The PDK used here is ASAP7 with modified .lib files: the timing, capacitance and power values were changed, while the .lef, .gds and wire RC files are unchanged. All results below are for the modified .lib, and differ from what the original PDK gives.

## src/rtl/ks_sum_stage_if.sv

```systemverilog
// Handshake and payload bundle for the Kogge-Stone final sum stage.
// The slave modport is the stage's view; master is the producer/consumer view.
interface ks_sum_stage_if #(
   parameter int unsigned WIDTH = 32,
   parameter int unsigned CNT_W = 16
);
   logic             in_valid;
   logic             in_ready;
   logic [WIDTH-1:0] p_in;
   logic [WIDTH-1:0] g_in;
   logic             cin_in;
   logic             out_valid;
   logic             out_ready;
   logic [WIDTH-1:0] sum;
   logic             cout;
   logic             ovf;
   logic             zero;
   logic [CNT_W-1:0] result_count;

   modport slave (
      input  in_valid, p_in, g_in, cin_in, out_ready,
      output in_ready, out_valid, sum, cout, ovf, zero, result_count
   );

   modport master (
      output in_valid, p_in, g_in, cin_in, out_ready,
      input  in_ready, out_valid, sum, cout, ovf, zero, result_count
   );
endinterface

```

## src/rtl/ks_sum_stage.sv

```systemverilog
// Final Kogge-Stone stage: forms sum/cout/ovf/zero from propagates and resolved
// carries, and registers the result behind a 2-entry valid/ready skid buffer.
module ks_sum_stage #(
   parameter int unsigned WIDTH = 32,
   parameter int unsigned CNT_W = 16
) (
   input logic          clk,
   input logic          rst_n,
   ks_sum_stage_if.slave bus
);
   localparam int unsigned PW = WIDTH + 3;

   typedef enum logic [1:0] {
      StEmpty = 2'd0,
      StOne   = 2'd1,
      StFull  = 2'd2
   } state_e;

   state_e           state_q, state_d;
   logic [PW-1:0]    main_q, main_d;
   logic [PW-1:0]    skid_q, skid_d;
   logic [CNT_W-1:0] cnt_q, cnt_d;
   logic [WIDTH-1:0] sum_c;
   logic [PW-1:0]    payload;
   logic             accept;
   logic             pop;

   // Sum bit i uses the carry out of bit i-1; bit 0 uses the adder carry-in.
   assign sum_c   = bus.p_in ^ {bus.g_in[WIDTH-2:0], bus.cin_in};
   assign payload = {sum_c, bus.g_in[WIDTH-1], bus.g_in[WIDTH-1] ^ bus.g_in[WIDTH-2], ~|sum_c};

   // Handshake flags come straight from state, so no combinational ready path exists.
   assign bus.in_ready  = (state_q != StFull);
   assign bus.out_valid = (state_q != StEmpty);
   assign accept        = bus.in_valid & bus.in_ready;
   assign pop           = bus.out_valid & bus.out_ready;

   assign {bus.sum, bus.cout, bus.ovf, bus.zero} = main_q;
   assign bus.result_count = cnt_q;

   // Next-state and register-write selection for the skid buffer.
   always_comb begin
      state_d = state_q;
      main_d  = main_q;
      skid_d  = skid_q;
      unique case (state_q)
         StEmpty: begin
            if (accept) begin
               main_d  = payload;
               state_d = StOne;
            end
         end
         StOne: begin
            if (accept && !pop) begin
               skid_d  = payload;
               state_d = StFull;
            end else if (accept && pop) begin
               main_d = payload;
            end else if (pop) begin
               state_d = StEmpty;
            end
         end
         StFull: begin
            if (pop) begin
               main_d  = skid_q;
               state_d = StOne;
            end
         end
         default: state_d = StEmpty;
      endcase
   end

   // Popped-result counter, wraps naturally at 2^CNT_W.
   always_comb begin
      cnt_d = cnt_q;
      if (pop) begin
         cnt_d = cnt_q + CNT_W'(1);
      end
   end

   // State, payload and counter registers; reset discards any in-flight results.
   always_ff @(posedge clk or negedge rst_n) begin
      if (!rst_n) begin
         state_q <= StEmpty;
         main_q  <= '0;
         skid_q  <= '0;
         cnt_q   <= '0;
      end else begin
         state_q <= state_d;
         main_q  <= main_d;
         skid_q  <= skid_d;
         cnt_q   <= cnt_d;
      end
   end
endmodule
```

## src/flat_wrapper.sv

```systemverilog
// flat-port wrapper written by rule: the top's interface ports become plain ports
module ks_sum_stage_flat 
#(
   parameter int unsigned WIDTH = 32,
   parameter int unsigned CNT_W = 16
)
  (clk, rst_n, bus_in_valid, bus_p_in, bus_g_in, bus_cin_in, bus_out_ready, bus_in_ready, bus_out_valid, bus_sum, bus_cout, bus_ovf, bus_zero, bus_result_count);
  ks_sum_stage_if #(.WIDTH(WIDTH), .CNT_W(CNT_W)) bus_i ();
  input logic clk;
  input logic rst_n;
  input wire logic [$bits(bus_i.in_valid)-1:0] bus_in_valid;
  input wire logic [$bits(bus_i.p_in)-1:0] bus_p_in;
  input wire logic [$bits(bus_i.g_in)-1:0] bus_g_in;
  input wire logic [$bits(bus_i.cin_in)-1:0] bus_cin_in;
  input wire logic [$bits(bus_i.out_ready)-1:0] bus_out_ready;
  output wire logic [$bits(bus_i.in_ready)-1:0] bus_in_ready;
  output wire logic [$bits(bus_i.out_valid)-1:0] bus_out_valid;
  output wire logic [$bits(bus_i.sum)-1:0] bus_sum;
  output wire logic [$bits(bus_i.cout)-1:0] bus_cout;
  output wire logic [$bits(bus_i.ovf)-1:0] bus_ovf;
  output wire logic [$bits(bus_i.zero)-1:0] bus_zero;
  output wire logic [$bits(bus_i.result_count)-1:0] bus_result_count;
  assign bus_i.in_valid = bus_in_valid;
  assign bus_i.p_in = bus_p_in;
  assign bus_i.g_in = bus_g_in;
  assign bus_i.cin_in = bus_cin_in;
  assign bus_i.out_ready = bus_out_ready;
  assign bus_in_ready = bus_i.in_ready;
  assign bus_out_valid = bus_i.out_valid;
  assign bus_sum = bus_i.sum;
  assign bus_cout = bus_i.cout;
  assign bus_ovf = bus_i.ovf;
  assign bus_zero = bus_i.zero;
  assign bus_result_count = bus_i.result_count;
  ks_sum_stage #(.WIDTH(WIDTH), .CNT_W(CNT_W)) u_core (.clk(clk), .rst_n(rst_n), .bus(bus_i));
endmodule
```

## config.mk

```make
export PLATFORM = asap7
export DESIGN_NAME = ks_sum_stage_flat
export DESIGN_NICKNAME = d
export VERILOG_FILES = /design/src/rtl/ks_sum_stage_if.sv /design/src/rtl/ks_sum_stage.sv /design/src/flat_wrapper.sv
export SDC_FILE = /design/constraint.sdc
export NUM_CORES = 1
export LEC_CHECK = 0
export BUFFER_PORTS_ARGS = -buffer_cell BUFx2_ASAP7_75t_R
export CORE_ASPECT_RATIO = 1.25
export CORE_MARGIN = 0.5
export CORE_UTILIZATION = 25
export CORNER = WC
export CTS_CLUSTER_SIZE = 16
export DETAILED_ROUTE_END_ITERATION = 10
export HOLD_SLACK_MARGIN = 15.0
export PLACE_DENSITY = 0.46
export RECOVER_POWER = 100
export SLEW_MARGIN = 15
export SYNTH_ARGS = -nofsm -noshare
export SYNTH_HDL_FRONTEND = slang
export SYNTH_SLANG_ARGS = --single-unit
export TNS_END_PERCENT = 50
export WC_NLDM_LIB_FILES = /design/modified/asap7sc7p5t_AO_RVT_SS_nldm_211120.lib /design/modified/asap7sc7p5t_INVBUF_RVT_SS_nldm_220122.lib /design/modified/asap7sc7p5t_OA_RVT_SS_nldm_211120.lib /design/modified/asap7sc7p5t_SIMPLE_RVT_SS_nldm_211120.lib /design/modified/asap7sc7p5t_SEQ_RVT_SS_nldm_220123.lib
```

## constraint.sdc

```tcl
# times in ps, capacitances in fF
create_clock -name clk -period 780 [get_ports clk]
set_clock_uncertainty 20 [all_clocks]
set_input_delay 39 -clock clk [delete_from_list [all_inputs] [get_ports clk]]
set_output_delay 39 -clock clk [all_outputs]
set_load 2 [all_outputs]
```

## asap7_excerpts/config.mk

```make
# From asap7/config.mk (excerpt)
# A value set with ?= is a default, which the design's own settings replace.
export DONT_USE_CELLS          = *x1p*_ASAP7* *xp*_ASAP7*
export DONT_USE_CELLS          += SDF* ICG*
export IO_PLACER_H             ?= M4
export IO_PLACER_V             ?= M5
export PLACE_DENSITY ?= 0.60
export MIN_ROUTING_LAYER       ?= M2
export MIN_CLK_ROUTING_LAYER   ?= M4
export MAX_ROUTING_LAYER       ?= M7
```

## asap7_excerpts/tech.lef

```lef
# From asap7/lef/asap7_tech_1x_201209.lef (excerpt)
LAYER M1
  TYPE ROUTING ;
  DIRECTION VERTICAL ;
  PITCH 0.036 ;
  WIDTH 0.018 ;
END M1
LAYER M2
  TYPE ROUTING ;
  DIRECTION HORIZONTAL ;
  WIDTH 0.018 ;
  PITCH 0.045 0.036 ;
END M2
LAYER M3
  TYPE ROUTING ;
  DIRECTION VERTICAL ;
  PITCH 0.036 ;
  WIDTH 0.018 ;
END M3
LAYER M4
  TYPE ROUTING ;
  DIRECTION HORIZONTAL ;
  PITCH 0.048 ;
  WIDTH 0.024 ;
END M4
LAYER M5
  TYPE ROUTING ;
  DIRECTION VERTICAL ;
  PITCH 0.048 ;
  WIDTH 0.024 ;
END M5
LAYER M6
  TYPE ROUTING ;
  DIRECTION HORIZONTAL ;
  PITCH 0.064 ;
  WIDTH 0.032 ;
END M6
LAYER M7
  TYPE ROUTING ;
  DIRECTION VERTICAL ;
  PITCH 0.064 ;
  WIDTH 0.032 ;
  TYPE ROUTING ;
  DIRECTION VERTICAL ;
END M7
# From asap7/lef/asap7sc7p5t_28_R_1x_220121a.lef (excerpt)
SITE asap7sc7p5t
  CLASS CORE ;
  SIZE 0.054 BY 0.270 ;
END asap7sc7p5t
```

## asap7_excerpts/setRC.tcl

```tcl
# From asap7/setRC.tcl (excerpt)
# Resistance in kohm and capacitance in fF, per um of wire. Final timing uses extracted values instead.
set_layer_rc -layer M2 -resistance 4.62311E-02 -capacitance 1.84542E-01
set_layer_rc -layer M3 -resistance 3.63251E-02 -capacitance 1.53955E-01
set_layer_rc -layer M4 -resistance 2.03083E-02 -capacitance 1.89434E-01
set_layer_rc -layer M5 -resistance 1.93005E-02 -capacitance 1.71593E-01
set_layer_rc -layer M6 -resistance 1.18619E-02 -capacitance 1.76146E-01
set_layer_rc -layer M7 -resistance 1.25311E-02 -capacitance 1.47030E-01
set_wire_rc -signal -resistance 3.23151E-02 -capacitance 1.73323E-01
set_wire_rc -clock -resistance 5.13971E-02 -capacitance 1.44549E-01
```

## asap7_excerpts/modified/cells.lib

```liberty
/* modified .lib (not the original values) */
/* An excerpt, not the whole library; the values are the modified ones that the flow read. Cells:
   for some kinds of gate, the type with the most instances after synthesis (run 1). It also covers
   part of the worst setup path after synthesis (run 1). Delay tables are given for some arcs of
   that path, cut to the rows and columns near its slews and loads. Where several tables fit an
   arc's edges, the slowest sets its delay; tables that set no delay on this path are left out.
   Further tables are examples, with their first few index points only. All files have the units and
   conditions of the first. Other cells, attributes and tables are omitted. */
/* /design/modified/asap7sc7p5t_AO_RVT_SS_nldm_211120.lib (modified) */
library (asap7sc7p5t_AO_RVT_SS_nldm_211120) {
  delay_model : table_lookup;
  capacitive_load_unit (1,ff);
  leakage_power_unit : "1pW";
  time_unit : "1ps";
  voltage_unit : "1V";
  input_threshold_pct_fall : 50;
  input_threshold_pct_rise : 50;
  nom_voltage : 0.63;
  output_threshold_pct_fall : 50;
  output_threshold_pct_rise : 50;
  slew_lower_threshold_pct_fall : 10;
  slew_lower_threshold_pct_rise : 10;
  slew_upper_threshold_pct_fall : 90;
  slew_upper_threshold_pct_rise : 90;
  lu_table_template (delay_template_7x7_x1) {
    variable_1 : input_net_transition;
    variable_2 : total_output_net_capacitance;
  }
  cell (AO21x1_ASAP7_75t_R) {
    area : 0.08748;
    leakage_power () {
      value : 1547.7;
    }
    pin (Y) {
      direction : output;
      function : "(A1 * A2) + (B)";
      max_capacitance : 46.08;
      timing () {
        related_pin : "A1";
        timing_sense : positive_unate;
        timing_type : combinational;
        cell_rise (delay_template_7x7_x1) {
          index_1 ("5, 10, 20");
          index_2 ("0.72, 1.44");
          values ( \
            "44.4, 53.848", \
            "46.6721, 56.1257", \
            "51.0666, 60.4585" \
          );
        }
      }
    }
    pin (A1) {
      direction : input;
      capacitance : 0.540231;
    }
    pin (A2) {
      direction : input;
      capacitance : 0.554665;
    }
    pin (B) {
      direction : input;
      capacitance : 0.555598;
    }
  }
}
/* /design/modified/asap7sc7p5t_INVBUF_RVT_SS_nldm_220122.lib (modified) */
library (asap7sc7p5t_INVBUF_RVT_SS_nldm_211120) {
  lu_table_template (delay_template_7x7_x1) {
    variable_1 : input_net_transition;
    variable_2 : total_output_net_capacitance;
  }
  cell (BUFx2_ASAP7_75t_R) {
    area : 0.0729;
    leakage_power () {
      value : 2093.35;
    }
    pin (Y) {
      direction : output;
      function : "A";
      max_capacitance : 92.16;
      timing () {
        related_pin : "A";
        timing_sense : positive_unate;
        timing_type : combinational;
        cell_rise (delay_template_7x7_x1) {
          index_1 ("5, 10, 20");
          index_2 ("1.44, 2.88");
          values ( \
            "31.9733, 38.9133", \
            "34.4585, 41.4295", \
            "39.1651, 46.0732" \
          );
        }
      }
    }
    pin (A) {
      direction : input;
      capacitance : 0.43559;
    }
  }
  cell (INVx1_ASAP7_75t_R) {
    area : 0.04374;
    leakage_power () {
      value : 657.657;
    }
    pin (Y) {
      direction : output;
      function : "!A";
      max_capacitance : 46.08;
      timing () {
        related_pin : "A";
        timing_sense : negative_unate;
        timing_type : combinational;
        cell_rise (delay_template_7x7_x1) {
          index_1 ("5, 10, 20");
          index_2 ("0.72, 1.44");
          values ( \
            "15.7983, 23.251", \
            "18.6117, 26.1159", \
            "24.1839, 31.8458" \
          );
        }
      }
    }
    pin (A) {
      direction : input;
      capacitance : 0.54404;
    }
  }
}
/* /design/modified/asap7sc7p5t_OA_RVT_SS_nldm_211120.lib (modified) */
library (asap7sc7p5t_OA_RVT_SS_nldm_211120) {
  lu_table_template (delay_template_7x7_x1) {
    variable_1 : input_net_transition;
    variable_2 : total_output_net_capacitance;
  }
  power_lut_template (power_template_7x7_x1) {
    variable_1 : input_transition_time;
    variable_2 : total_output_net_capacitance;
  }
  cell (OA211x2_ASAP7_75t_R) {
    area : 0.11664;
    leakage_power () {
      value : 1683.54;
    }
    pin (Y) {
      direction : output;
      function : "(A1 * B * C) + (A2 * B * C)";
      max_capacitance : 92.16;
      timing () {
        related_pin : "A1";
        timing_sense : positive_unate;
        timing_type : combinational;
        cell_rise (delay_template_7x7_x1) {
          index_1 ("5, 10, 20");
          index_2 ("1.44, 2.88, 5.76");
          values ( \
            "54.4808, 63.8761, 79.6031", \
            "56.4788, 65.8511, 81.597", \
            "60.7431, 70.1427, 85.8612" \
          );
        }
      }
      internal_power () {
        related_pin : "C";
        when : "(!A1 * A2 * B)";
        rise_power (power_template_7x7_x1) {
          index_1 ("5, 10");
          index_2 ("1.44, 2.88, 5.76");
          values ( \
            "0.194675, 0.199777, 0.207031", \
            "0.19376, 0.198877, 0.206198" \
          );
        }
      }
    }
    pin (A1) {
      direction : input;
      capacitance : 0.398216;
    }
    pin (A2) {
      direction : input;
      capacitance : 0.423635;
    }
    pin (B) {
      direction : input;
      capacitance : 0.321149;
    }
    pin (C) {
      direction : input;
      capacitance : 0.330137;
    }
  }
}
/* /design/modified/asap7sc7p5t_SIMPLE_RVT_SS_nldm_211120.lib (modified) */
library (asap7sc7p5t_SIMPLE_RVT_SS_nldm_211120) {
  lu_table_template (delay_template_7x7_x1) {
    variable_1 : input_net_transition;
    variable_2 : total_output_net_capacitance;
  }
  power_lut_template (power_template_7x7_x1) {
    variable_1 : input_transition_time;
    variable_2 : total_output_net_capacitance;
  }
  cell (AND2x2_ASAP7_75t_R) {
    area : 0.08748;
    leakage_power () {
      value : 1761.6;
    }
    pin (Y) {
      direction : output;
      function : "(A * B)";
      max_capacitance : 92.16;
    }
    pin (A) {
      direction : input;
      capacitance : 0.317722;
    }
    pin (B) {
      direction : input;
      capacitance : 0.348175;
    }
  }
  cell (AND2x4_ASAP7_75t_R) {
    area : 0.1458;
    pin (Y) {
      direction : output;
      function : "(A * B)";
      max_capacitance : 184.32;
      timing () {
        related_pin : "A";
        timing_sense : positive_unate;
        timing_type : combinational;
        cell_fall (delay_template_7x7_x1) {
          index_1 ("80, 160, 320");
          index_2 ("2.88, 5.76, 11.52");
          values ( \
            "96.3393, 105.218, 120.059", \
            "125.051, 134.843, 150.487", \
            "163.95, 174.866, 191.828" \
          );
        }
      }
    }
    pin (A) {
      direction : input;
      capacitance : 0.676497;
    }
    pin (B) {
      direction : input;
      capacitance : 0.64956;
    }
  }
  cell (NAND2x1_ASAP7_75t_R) {
    area : 0.08748;
    leakage_power () {
      value : 1132.09;
    }
    pin (Y) {
      direction : output;
      function : "(!A) + (!B)";
      max_capacitance : 46.08;
      timing () {
        related_pin : "A";
        timing_sense : negative_unate;
        timing_type : combinational;
        cell_rise (delay_template_7x7_x1) {
          index_1 ("5, 10, 20");
          index_2 ("0.72, 1.44");
          values ( \
            "25.3616, 33.4034", \
            "28.1474, 36.2583", \
            "34.1413, 42.2029" \
          );
        }
      }
    }
    pin (A) {
      direction : input;
      capacitance : 0.684425;
    }
    pin (B) {
      direction : input;
      capacitance : 0.684089;
    }
  }
  cell (NOR2x1_ASAP7_75t_R) {
    area : 0.08748;
    leakage_power () {
      value : 1082.02;
    }
    pin (Y) {
      direction : output;
      function : "(!A * !B)";
      max_capacitance : 46.08;
      timing () {
        related_pin : "A";
        timing_sense : negative_unate;
        timing_type : combinational;
        cell_rise (delay_template_7x7_x1) {
          index_1 ("5, 10");
          index_2 ("0.72, 1.44, 2.88");
          values ( \
            "25.1005, 33.4706, 50.0283", \
            "28.0382, 36.4705, 53.0962" \
          );
        }
      }
    }
    pin (A) {
      direction : input;
      capacitance : 0.705154;
    }
    pin (B) {
      direction : input;
      capacitance : 0.716741;
    }
  }
  cell (OR3x1_ASAP7_75t_R) {
    area : 0.08748;
    leakage_power () {
      value : 841.218;
    }
    pin (Y) {
      direction : output;
      function : "(A) + (B) + (C)";
      max_capacitance : 46.08;
    }
    pin (A) {
      direction : input;
      capacitance : 0.604097;
    }
    pin (B) {
      direction : input;
      capacitance : 0.561993;
    }
    pin (C) {
      direction : input;
      capacitance : 0.562566;
    }
  }
  cell (OR5x1_ASAP7_75t_R) {
    area : 0.11664;
    pin (Y) {
      direction : output;
      function : "(A) + (B) + (C) + (D) + (E)";
      max_capacitance : 46.08;
      timing () {
        related_pin : "D";
        timing_sense : positive_unate;
        timing_type : combinational;
        cell_fall (delay_template_7x7_x1) {
          index_1 ("10, 20, 40");
          index_2 ("1.44, 2.88, 5.76");
          values ( \
            "93.3085, 106.723, 128.428", \
            "95.6479, 109.075, 130.746", \
            "99.5911, 113.009, 134.694" \
          );
        }
      }
      timing () {
        related_pin : "E";
        timing_sense : positive_unate;
        timing_type : combinational;
        cell_fall (delay_template_7x7_x1) {
          index_1 ("40, 80");
          index_2 ("0.72, 1.44, 2.88, 5.76");
          values ( \
            "92.156, 100.649, 114.096, 135.755", \
            "98.3672, 106.828, 120.22, 141.919" \
          );
        }
      }
    }
    pin (A) {
      direction : input;
      capacitance : 0.531364;
    }
    pin (B) {
      direction : input;
      capacitance : 0.478213;
    }
    pin (C) {
      direction : input;
      capacitance : 0.476513;
    }
    pin (D) {
      direction : input;
      capacitance : 0.477921;
    }
    pin (E) {
      direction : input;
      capacitance : 0.518837;
    }
  }
  cell (TIEHIx1_ASAP7_75t_R) {
    area : 0.04374;
    leakage_power () {
      value : 1.6025;
    }
    pin (H) {
      direction : output;
      function : "1";
    }
  }
  cell (XNOR2x1_ASAP7_75t_R) {
    area : 0.17496;
    pin (Y) {
      direction : output;
      function : "(A * B) + (!A * !B)";
      max_capacitance : 46.08;
      timing () {
        related_pin : "B";
        timing_sense : negative_unate;
        timing_type : combinational;
        when : "!A";
        cell_rise (delay_template_7x7_x1) {
          index_1 ("20, 40, 80");
          index_2 ("0.72, 1.44, 2.88");
          values ( \
            "18.7998, 23.5711, 32.957", \
            "22.9079, 28.4076, 38.0244", \
            "28.4332, 35.1877, 46.8831" \
          );
        }
      }
    }
    pin (A) {
      direction : input;
      capacitance : 1.30951;
    }
    pin (B) {
      direction : input;
      capacitance : 1.3178;
    }
  }
  cell (XNOR2x2_ASAP7_75t_R) {
    area : 0.16038;
    leakage_power () {
      value : 2886.36;
    }
    pin (Y) {
      direction : output;
      function : "(A * B) + (!A * !B)";
      max_capacitance : 92.16;
      internal_power () {
        related_pin : "B";
        when : "!A";
        rise_power (power_template_7x7_x1) {
          index_1 ("5, 10, 20");
          index_2 ("1.44, 2.88");
          values ( \
            "0.485814, 0.492745", \
            "0.481368, 0.488154", \
            "0.476983, 0.483808" \
          );
        }
      }
    }
    pin (A) {
      direction : input;
      capacitance : 0.84806;
    }
    pin (B) {
      direction : input;
      capacitance : 0.807264;
    }
  }
}
/* /design/modified/asap7sc7p5t_SEQ_RVT_SS_nldm_220123.lib (modified) */
library (asap7sc7p5t_SEQ_RVT_SS_nldm_220123) {
  lu_table_template (delay_template_7x7) {
    variable_1 : input_net_transition;
    variable_2 : total_output_net_capacitance;
  }
  power_lut_template (passive_power_template_7x1) {
    variable_1 : input_transition_time;
  }
  cell (DFFASRHQNx1_ASAP7_75t_R) {
    area : 0.37908;
    leakage_power () {
      value : 2883.16;
    }
    pin (QN) {
      direction : output;
      function : "IQN";
      max_capacitance : 46.08;
      timing () {
        related_pin : "CLK";
        timing_sense : non_unate;
        timing_type : rising_edge;
        cell_fall (delay_template_7x7) {
          index_1 ("5, 10");
          index_2 ("2.88, 5.76");
          values ( \
            "153.763, 184.177", \
            "156.51, 186.903" \
          );
        }
      }
    }
    pin (CLK) {
      direction : input;
      capacitance : 0.373225;
      internal_power () {
        when : "(!D * !RESETN * !SETN * !QN)";
        rise_power (passive_power_template_7x1) {
          index_1 ("5, 10, 20");
          values ( \
            "0.275948, 0.273905, 0.270668" \
          );
        }
      }
    }
    pin (D) {
      direction : input;
      capacitance : 0.453917;
    }
    pin (RESETN) {
      direction : input;
      capacitance : 0.605461;
    }
    pin (SETN) {
      direction : input;
      capacitance : 0.882713;
    }
    ff (IQN,IQNN) {
      clear : "!SETN";
      clocked_on : "CLK";
      next_state : "!D";
      preset : "!RESETN";
    }
  }
}
```

Results with the modified .lib:
; Yosys cells after proc, flatten, opt, wreduce, memory -nomap -nowiden
; Cells that the tools add are included.
[classes]
n_addsub = 1
mul = 0
div_mod_pow = 0
magnitude_cmp = 0
eq_ne = 9
shifts = 0
n_mux = 11
n_bitwise = 4
reduce_logical = 11
[ops]
columns = op, n
row1 = $mux W35, 4
row2 = $pmux W35 S3, 1
row3 = $reduce_or A32 Y1, 1
row4 = $xor A32 B32 Y32, 1
row5 = $add A16 B1 Y16 const B, 1
row6 = $mux W2, 5
row7 = $ne A2 B1 Y1 const B, 3
row8 = $pmux W2 S3, 1
row9 = $reduce_and A5 Y1, 1
row10 = $ne A2 B2 Y1 const B, 2
row11 = $reduce_and A4 Y1, 1
row12 = $ne A3 B1 Y1 const B, 1
row13 = $ne A3 B2 Y1 const B, 1
row14 = $reduce_bool A3 Y1, 1
row15 = $and A1 B1 Y1, 2
row16 = $eq A2 B1 Y1 const B, 1
row17 = $eq A2 B2 Y1 const B, 1
row18 = $logic_and A1 B1 Y1, 2
row19 = $logic_not A1 Y1, 2
row20 = $logic_not A2 Y1, 1
row21 = $reduce_and A2 Y1, 1
row22 = $reduce_bool A2 Y1, 1
row23 = $xor A1 B1 Y1, 1
[word_totals]
reg_bits = 88
latch_bits = 0
ram_bits = 0
rom_bits = 0
in_bits = 69
out_inout_bits = 53
wordCells = 40
mem_count = 0

; Longest topological paths before layout
; Gate-level depths: netlist (run 1).
[logic_depth]
ltp_word = 6
mapped_depth = 7
mapped_depth_nobuf = 6

; Worst setup path before layout (run 1)
; Ideal clock, no wire load.
[synth_path]
kind = register to register
from = register u_core.state_q[1]
to = register u_core.cnt_q[14], in the netlist u_core.bus.result_count[14]
setup_time_ps = 58.9
arrival_ps = 617.9
t_required_ps = 701.1
slack_ps = 83.1
stages_incl_launch_ff = 6
n_path_buf = 0
synth_period_minus_slack_ps = 696.9
path_cell_list = DFFASRHQNx1 -> AND2x4 -> OR5x1 -> OR5x1 -> OR5x1 -> XNOR2x1
[synth_via]
elab_chain_cells = 2
[synth_lines]
columns = item, line
row1 = start: declaration, ks_sum_stage.sv:19  ; state_e state_q, state_d;
row2 = start signal: assignment, ks_sum_stage.sv:84  ; state_q <= StEmpty;
row3 = start signal: assignment, ks_sum_stage.sv:89  ; state_q <= state_d;
row4 = $reduce_bool A2 Y1, ks_sum_stage.sv:34  ; assign bus.out_valid = (state_q != StEmpty);
row5 = $and A1 B1 Y1, ks_sum_stage.sv:36  ; assign pop = bus.out_valid & bus.out_ready;
row6 = end signal: assignment, ks_sum_stage.sv:92  ; cnt_q <= cnt_d;
row7 = end: declaration, ks_sum_stage.sv:22  ; logic [CNT_W-1:0] cnt_q, cnt_d;
; No other way between the ends.
; A chain may end at the register's enable or synchronous reset.

; Worst setup path after layout (run 1)
[layout_path]
from = register u_core.state_q[0]
to = register u_core.skid_q[2]
[layout_via]
elab_chain_cells = 5
elab_cells_between_ends = 8
cone_classes = eq/ne: 2 / bitwise: 2 / reduce/logical: 4
[layout_lines]
columns = item, line
row1 = $reduce_bool A2 Y1, ks_sum_stage.sv:34
row2 = $and A1 B1 Y1, ks_sum_stage.sv:36
row3 = $logic_not A1 Y1, ks_sum_stage.sv:54  ; if (accept && !pop) begin
row4 = $logic_and A1 B1 Y1, ks_sum_stage.sv:54
row5 = $reduce_and A2 Y1 (no source line) *, n/a
row6 = end signal: assignment, ks_sum_stage.sv:91  ; skid_q <= skid_d;
row7 = end: declaration, ks_sum_stage.sv:21  ; logic [PW-1:0] skid_q, skid_d;
; Every way passes the cells marked *; elsewhere a longest branch is shown, timed or not.

; Cells and area after synthesis (run 1), for the excerpt's cell types
[synth_cells_by_type]
columns = cell_type, n, total_area_um2
row1 = DFFASRHQNx1, 88, 33.359
row2 = INVx1, 88, 3.849
row3 = XNOR2x2, 45, 7.217
row4 = NAND2x1, 45, 3.937
row5 = AO21x1, 36, 3.149
row6 = OA211x2, 35, 4.082
row7 = AND2x2, 28, 2.449
row8 = BUFx2, 21, 1.531
row9 = OR3x1, 7, 0.612
row10 = NOR2x1, 5, 0.437
row11 = OR5x1, 3, 0.350
row12 = XNOR2x1, 1, 0.175
row13 = AND2x4, 1, 0.146
row14 = TIEHIx1, 1, 0.044
row15 = other types (13), 64, 7.232
row16 = all cells, 468, 68.570

; Slew, load and delay along the worst setup path after synthesis (run 1)
; Ideal clock, no wire load.
[synth_launch]
kind = register to register
launch_clk_at_ps = 0.0
[synth_arcs]
columns = cell_type, pins, edge_in_out, input_transition_ps, fanout, load_fF, arc_delay_ps, out_arrival_ps
row1 = DFFASRHQNx1, CLK -> QN, rise -> fall, 0.0, 7, 3.84, 161.2, 161.2
row2 = AND2x4, A -> Y, fall -> fall, 102.3, 3, 2.00, 101.5, 262.7
row3 = OR5x1, D -> Y, fall -> fall, 30.3, 4, 2.58, 108.3, 371.0
row4 = OR5x1, E -> Y, fall -> fall, 55.5, 6, 3.66, 122.4, 493.4
row5 = OR5x1, E -> Y, fall -> fall, 68.4, 1, 1.32, 103.6, 597.0
row6 = XNOR2x1, B -> Y, fall -> rise, 40.9, 1, 0.45, 21.0, 617.9
[synth_path_end]
arrival_ps = 617.9
t_required_ps = 701.1
slack_ps = 83.1

Results with the modified .lib:
==> results of run 1 <==
## power by group through the flow
stage	registers [W]	clock network, W	logic [W]
floorplan	0.000214	0	0.000119
CTS	0.000213	0.0000826	0.000181
global placement	0.000217	0	0.000164
finish	0.000213	0.0000800	0.000179
global route	0.000215	0.0000857	0.000189
detailed placement	0.000217	0	0.000166
## worst paths after layout
check	from	end	slack, ps	depth (start not counted)
worst min register to register	u_core.skid_q[17]	u_core.skid_q[17]	116	1
worst min-delay path	bus_p_in[21]	u_core.skid_q[24]	24	5
worst max register to register	u_core.state_q[0]	u_core.skid_q[2]	32	7
max in group asynchronous	rst_n	u_core.skid_q[28]	493	5
min in group asynchronous	rst_n	u_core.state_q[1]	57	5
worst max-delay path	u_core.state_q[0]	u_core.skid_q[2]	32	7
## worst min-delay path, stage by stage
cell,delay [ps]
BUFx2,27
XNOR2x2,37
BUFx2,34
AND2x2,51
AOI21x1,25
## sequential cells by signal, summed over array words and instances (netlist names)
signal and cells:
u_core.main_q 35, u_core.skid_q 35, u_core.bus.result_count 16, u_core.state_q 2
## per-stage QoR
stage / utilization, % / cell area [µm²] / instances / setup TNS, ps / setup WS (ps)
2_1_floorplan: - / 72.4 / 555 / 0 / 83.1
3_3_place_gp: 31.1 / 84.3 / 798 / -12.8 / -12.8
3_5_place_dp: 31.3 / 84.7 / 801 / 0 / 49.6
4_1_cts: 35.3 / 95.7 / 939 / 0 / 36.9
5_1_grt: 35.3 / 95.6 / 941 / 0 / 2.66
6_report: 35.3 / 95.6 / 941 / 0 / 32.0
## cell families after synthesis
family          synth area share [%]
compound gates                  18.2
buf+inv                         8.27
simple gates                    14.1
flops                           48.6
xor+xnor                        10.8
other cells                   0.0638
## layout by cell type, fill, tap and decap left out, types with 27 or more instances in the layout
cell type	n
NAND2x1	45
XNOR2x2	45
AO21x1	35
AND2x2	29
INVx1	89
AOI21x1	27
DFFASRHQNx1	88
BUFx2	248
OA211x2	35
TIEHIx1	88
## area by class of cell
type	instances	area, µm²
fillers	1400	175
flip-flops and latches	88	33.4
multi-input cells	267	29.5
repair buffers	257	19.1
well taps	136	3.97
inverters	89	3.89
tie cells	88	3.85
clock buffers	12	1.62
clock inverters	4	0.321
## routing by layer
metal / up-vias / GRT usage (%) / part of all wire [%]
M7: - / 0 / 0
M6: 0 / 0 / 0
M5: 0 / 2.56 / 5.0
M4: 82 / 1.44 / 5.5
M3: 203 / 14.2 / 52
M2: 2958 / 13.6 / 37
M1: 2068 / - / -
==> impl_metrics.yaml, run 1 <==
place:
  portBuffers: 121
  place_congestion: 0.532
  dp_hpwl_um: 1050
setup_path:
  worstPathRequired_ps: 889
  cp_max_fo: 45
  start_kind: "flip-flop"
  crit_chain: "BUFx2, INVx1, AND4x1, BUFx2, NOR2x1, AO21x1, BUFx2"
  crit_buf_inv: 4
  cp-end-kind: "flip-flop"
  path_delay_family: "buffers and inverters"
  critPathKind: "reg -> reg"
  slowest_stage: "BUFx2"
  slowest_delay_ps: 166
  cp_common_cell: "BUFx2"
  cp.arrival_ps: 857
power_and_ir_drop:
  p_int_w: 0.000350
  seqPwrFrac_pct: 45.1
  switching_share_pct: 25.6
  switchingPower_w: 0.000121
  p_total_w: 0.000472
  share_comb_of_total_power_pct: 38.0
  clkPwrFrac_pct: 17.0
  powerDensity_nw_per_um2: 4940
  ir_drop_v: 0.00117
  power.leakage_nw: 827
run_status:
  violations: "slew limit"
  outcome: "finished, violations left"
timing:
  slew_headroom_pct: -55.2
  period_minus_slack_ps: 748
  final-setup-viol-count: 0
  fmax_mhz: 1340
  timing.final.crit_share_pct: 95.9
  hold_violations: 0
  timing.hold.ws_ps: 23.8
  worst_pin_slew_ps: 497
  rsz0062_at_grt: "false"
  drv_slew: 61
drt:
  dr.pass1.iters: 3
  wl_m2_um: 588
  m3_length_um: 827
  wl_m4_um: 87
  drcViolationCount: 0
  routed_wl_um: 1580
  num_vias: 5311
  ant_nets: 0
  wl_per_cell_um: 1.68
  vias_per_cell: 5.64
  dr.first_iter.drc_count: 88
flow_run:
  cap_viol_max_count: 0
clock_tree:
  cts-root-buf: "BUFx4"
  cts.sinks: 88
  htree_levels: 3
  clk_pin_slew_ps: 51
  clkLatencyLatePin_ps: 126
  cts_tree: "built"
  numCtsBuffers: 9
  hold_buffers: 122
  postCtsSetupBuffers: 0
  clockBufferDepth: 2
layout:
  drive_gt1_share_pct: 49.2
  layout.nets: 869
  num_antenna_cells: 0
  area_growth_pct: 39.4
synth:
  syn_avg_cell_area_um2: 0.147
  ys.flop_type: "DFFASRHQNx1"
  synth_common_cells: "DFFASRHQNx1, INVx1, NAND2x1, XNOR2x2, AO21x1"
  synth.top_cells.by_area: "DFFASRHQNx1, XNOR2x2, OA211x2, NAND2x1, INVx1"
  synthCells: 468
  async_reset_ff_share_pct: 100
  ys_ff_latch: 88
  syn_area_um2: 68.6
  synth_top_area_share_pct: 48.6
  yosys.area.top_type: "DFFASRHQNx1"
  ys_types: 27
  synth-seq-area-share_pct: 48.6
  yosysWarnings: 1
grt:
  track_usage_pct: 6.56
  grt_pass1_wl_um: 2580
  first_global_vias: 5440
  grt_max_degree: 61
  overflow: 0
min_path:
  hold_class: "in -> reg"
floorplan:
  die_area_um2: 309
  die_h_um: 19.5
  ioPinCount: 122
  die_width_um: 15.8
  initial_core_util_pct: 25.3
  core_area_um2: 271
  core.rowCount: 68
No activity file was read; power rests on OpenSTA's default activity.
==> inputs of run 2 (changes only) <==
--- a/config.mk
+++ b/config.mk
@@ -6,14 +6,13 @@
 export NUM_CORES = 1
 export LEC_CHECK = 0
 export BUFFER_PORTS_ARGS = -buffer_cell BUFx2_ASAP7_75t_R
-export CORE_ASPECT_RATIO = 1.25
 export CORE_MARGIN = 0.5
 export CORE_UTILIZATION = 25
 export CORNER = WC
 export CTS_CLUSTER_SIZE = 16
 export DETAILED_ROUTE_END_ITERATION = 10
 export HOLD_SLACK_MARGIN = 15.0
-export PLACE_DENSITY = 0.46
+export PLACE_DENSITY = 0.52
 export RECOVER_POWER = 100
 export SLEW_MARGIN = 15
 export SYNTH_ARGS = -nofsm -noshare
Results with the modified .lib:
==> impl_metrics.yaml, run 2 (synthesis results as in run 1) <==
drt:
  ant_nets: 0
  routed_wl_um: 1490
  num_vias: 5168
  drcViolationCount: 0
  dr.first_iter.drc_count: 88
  vias_per_cell: 5.69
  dr.pass1.iters: 4
  wl_per_cell_um: 1.64
min_path:
  min_from: "bus_p_in[15]"
  hold_class: "in -> reg"
  holdPathEnd: "u_core.skid_q[18]"
  hold_path_depth: 5
timing:
  setup_tns_ps: 0
  fmax_mhz: 1370
  slew_headroom_pct: -55.9
  timing.final.crit_share_pct: 93.4
  final-setup-viol-count: 0
  worst_pin_slew_ps: 499
  period_minus_slack_ps: 729
  rsz0062_at_grt: "false"
  hold_violations: 0
  drv_slew: 62
  worst_slack_ps: 51.2
setup_path:
  r2r-start: "u_core.state_q[1]"
  cp-end-kind: "flip-flop"
  worstPathRequired_ps: 845
  crit_chain: "AND2x2, OR5x1, OR5x1, OR5x1, XNOR2x1"
  cp.arrival_ps: 794
  rr_worst_depth: 5
  critPathKind: "reg -> reg"
  cp_common_cell: "OR5x1"
  rrSetupSlack_ps: 51
  start_kind: "flip-flop"
  cp_max_fo: 7
  slowest_stage: "DFFASRHQNx1"
  reg2reg_to: "u_core.bus.result_count[14]"
  slowest_delay_ps: 187
grt:
  overflow: 0
  grt_pass1_wl_um: 2340
  track_usage_pct: 6.02
  grt_max_degree: 62
  first_global_vias: 4830
clock_tree:
  cts.sinks: 88
  cts_tree: "built"
  numCtsBuffers: 9
  clkLatencyLatePin_ps: 126
  cts-root-buf: "BUFx4"
  clockBufferDepth: 2
  clk_pin_slew_ps: 49
  postCtsSetupBuffers: 0
  htree_levels: 3
layout:
  final_cell_mix: "BUFx2, INVx1, DFFASRHQNx1, TIEHIx1"
  layout_commonest_cell: "BUFx2"
  area_growth_pct: 36.0
  layout.nets: 850
  drive_gt1_share_pct: 48.0
  n_fill_cell: 1377
  num_antenna_cells: 0
place:
  portBuffers: 121
  dp_hpwl_um: 976
  place_congestion: 0.517
  place_ws_ps: 59.3
floorplan:
  core_area_um2: 271
  die_area_um2: 308
  initial_core_util_pct: 25.3
  ioPinCount: 122
  die_width_um: 17.6
  core.rowCount: 61
  die_h_um: 17.6
run_status:
  violations: "slew limit"
  outcome: "finished, violations left"
flow_run:
  cap_viol_max_count: 0
power_and_ir_drop:
  ir_drop_v: 0.00171
  powerDensity_nw_per_um2: 4890
  power.leakage_nw: 781
run 2: cell types whose count changed in the layout (fill, tap and decap cells not counted), sizes merged:
cell  change
BUF      -20
INV       +1
run 2: layout make-up:
type / instances / area [µm²] / area share, %
clock buffer: 11 / 1.27 / 1.36
timing repair buffer: 238 / 17.5 / 18.8
clock inverter: 5 / 0.350 / 0.375
inverter: 89 / 3.89 / 4.17
tie: 88 / 3.85 / 4.13
multi-input combinational: 267 / 29.5 / 31.6
tap: 122 / 3.56 / 3.81
sequential: 88 / 33.4 / 35.8
run 2: how the worst max path moves through the flow:
| stage | startpoint | end | slack (ps) | cells past startpoint |
|---|---|---|---|---|
| final | u_core.state_q[1] | u_core.bus.result_count[14] | 51 | 5 |
| after CTS | u_core.state_q[1] | u_core.bus.result_count[14] | 50 | 5 |
| after floorplan | u_core.state_q[1] | u_core.bus.result_count[14] | 83 | 5 |
| after global routing | u_core.state_q[1] | u_core.main_q[16] | 18 | 6 |
| after detailed placement | u_core.state_q[1] | u_core.bus.result_count[14] | 59 | 5 |
| after global placement | u_core.state_q[1] | u_core.bus.result_count[14] | 60 | 5 |
run 2: per-layer routing:
layer | routed length (µm) | GRT usage, % | vias up
M1 | - | - | 2031
M2 | 614 | 14.2 | 2841
M3 | 722 | 11.7 | 218
M4 | 94 | 1.36 | 78
M5 | 62 | 2.24 | 0
M6 | 0 | 0 | 0
M7 | 0 | 0 | -
run 2: what timing repair did:
action                                  4_1_cts  5_1_grt
hold buffers                                100        7
endpoints found under the setup margin        0        0
hold endpoints to repair                    100       10
run 2: worst max-delay path, delay by kind of cell (launching register included):
kind | cells | cell delay [ps]
XOR/XNOR | 1 | 22
AND/OR/NAND/NOR | 4 | 459
flip-flops | 1 | 187
run 2: metrics by stage:
stage               cell area [µm²]  power [W]  hold slack, ps  utilization (%)  std cells
floorplan                      72.4   0.000333           -22.8                -        555
global placement               84.0   0.000380            57.8             31.0        785
detailed placement             84.0   0.000380            57.3             31.0        785
CTS                            93.0   0.000460            15.2             34.3        901
global route                   93.3   0.000473            15.2             34.4        908
finish                         93.3   0.000456            22.9             34.4        908
run 2: where the power goes:
group	internal, W	switching [W]	total, W
clock	0.0000363	0.0000329	0.0000692
sequential	0.000193	0.0000195	0.000212
combinational	0.000108	0.0000657	0.000174
total	0.000337	0.000118	0.000456
==> inputs of run 3 (changes only) <==
--- a/config.mk
+++ b/config.mk
@@ -13,7 +13,6 @@
 export DETAILED_ROUTE_END_ITERATION = 10
 export HOLD_SLACK_MARGIN = 15.0
 export PLACE_DENSITY = 0.52
-export RECOVER_POWER = 100
 export SLEW_MARGIN = 15
 export SYNTH_ARGS = -nofsm -noshare
 export SYNTH_HDL_FRONTEND = slang
Results with the modified .lib:
==> impl_metrics.yaml, run 3 (synthesis results as in run 1) <==
clock_tree:
  cts_tree: "built"
  postCtsSetupBuffers: 0
  clk_pin_slew_ps: 49
  clkLatencyLatePin_ps: 126
  hold_buffers: 100
  clockBufferDepth: 2
  cts-root-buf: "BUFx4"
  cts.sinks: 88
  numCtsBuffers: 9
  htree_levels: 3
drt:
  drcViolationCount: 0
  routed_wl_um: 1500
  vias_per_cell: 5.70
  ant_nets: 0
  num_vias: 5173
  wl_per_cell_um: 1.65
  dr.first_iter.drc_count: 93
  dr.pass1.iters: 4
grt:
  grt_use_m2_pct: 14.2
  first_global_vias: 4830
  overflow: 0
  grtUsagem4_pct: 1.36
  track_usage_pct: 6.02
  m3_usage_pct: 11.7
  grt_max_degree: 62
  grt_busiest_layer: "M2"
  grt_pass1_wl_um: 2340
timing:
  period_minus_slack_ps: 726
  rsz0062_at_grt: "false"
  final-setup-viol-count: 0
  hold_violations: 0
  fmax_mhz: 1380
  timing.final.crit_share_pct: 93.1
  setup_tns_ps: 0
  drv_slew: 0
  timing.hold.ws_ps: 22.9
  worst_pin_slew_ps: 205
  slew_headroom_pct: 36.1
layout:
  area_growth_pct: 36.4
  num_antenna_cells: 0
  final_cell_mix: "BUFx2, INVx1, DFFASRHQNx1, TIEHIx1"
  layout.nets: 850
  layout_commonest_cell: "BUFx2"
  drive_gt1_share_pct: 48.1
setup_path:
  crit_buf_inv: 0
  cp-end-kind: "flip-flop"
  slowest_delay_ps: 191
  slowest_stage: "DFFASRHQNx1"
  worstPathRequired_ps: 845
  cp_max_fo: 7
  cp.arrival_ps: 791
  cp_common_cell: "OR5x1"
  rrSetupSlack_ps: 54
  start_kind: "flip-flop"
  crit_chain: "AND2x4, OR5x1, OR5x1, OR5x1, XNOR2x1"
  path_delay_family: "simple AND/OR/NAND/NOR gates"
  critPathKind: "reg -> reg"
floorplan:
  core_area_um2: 271
  ioPinCount: 122
  die_h_um: 17.6
  die_area_um2: 308
  core.rowCount: 61
  initial_core_util_pct: 25.3
  die_width_um: 17.6
run_status:
  outcome: "finished, final reports clean"
power_and_ir_drop:
  powerDensity_nw_per_um2: 4880
  p_total_w: 0.000457
  ir_drop_v: 0.00171
  power.leakage_nw: 787
flow_run:
  cap_viol_max_count: 0
place:
  portBuffers: 121
  place_congestion: 0.517
  dp_hpwl_um: 976
min_path:
  hold_class: "in -> reg"
-- run 3: final cells by class --
type | count | area (µm²)
tie | 88 | 3.85
sequential | 88 | 33.4
multi-input combinational | 267 | 29.5
timing repair buffer | 238 | 17.7
tap | 122 | 3.56
inverter | 89 | 3.91
fill | 1377 | 178
clock buffer | 11 | 1.27
clock inverter | 5 | 0.350
-- run 3: worst register-to-register path, stage delays in order, from the launching register on --
cell and delay (ps):
DFFASRHQNx1 191, AND2x4 107, OR5x1 113, OR5x1 128
OR5x1 106, XNOR2x1 22
-- run 3: metrics by stage --
step                area (µm²)  worst slack [ps]  utilization (%)  instances
detailed placement        84.0              59.3             31.0        785
global placement          84.0              60.0             31.0        785
finish                    93.5              54.0             34.5        908
global route              93.5              23.2             34.5        908
floorplan                 72.4              83.1                -        555
CTS                       93.0              50.3             34.3        901
-- run 3: report_power, final --
| group | internal (W) | switching [W] |
|---|---|---|
| Clock | 0.0000363 | 0.0000329 |
| Combinational | 0.000109 | 0.0000659 |
| Sequential | 0.000193 | 0.0000195 |
| Total | 0.000338 | 0.000118 |
-- run 3: worst paths after layout --
check / from / to / cells past startpoint
setup / recovery: u_core.state_q[1] / u_core.bus.result_count[14] / 5
hold / removal: bus_p_in[15] / u_core.skid_q[18] / 5
setup reg to reg: u_core.state_q[1] / u_core.bus.result_count[14] / 5
hold reg to reg: u_core.skid_q[13] / u_core.skid_q[13] / 1
max in group asynchronous: rst_n / u_core.skid_q[22] / 6
min in group asynchronous: rst_n / u_core.bus.result_count[3] / 6
-- run 3: metal layers --
metal	vias to the layer above	routed length [µm]	share of wire [%]
M7	-	0	0
M6	0	0	0
M5	0	62	4.1
M4	78	93	6.2
M3	218	724	48
M2	2846	615	41
M1	2031	-	-
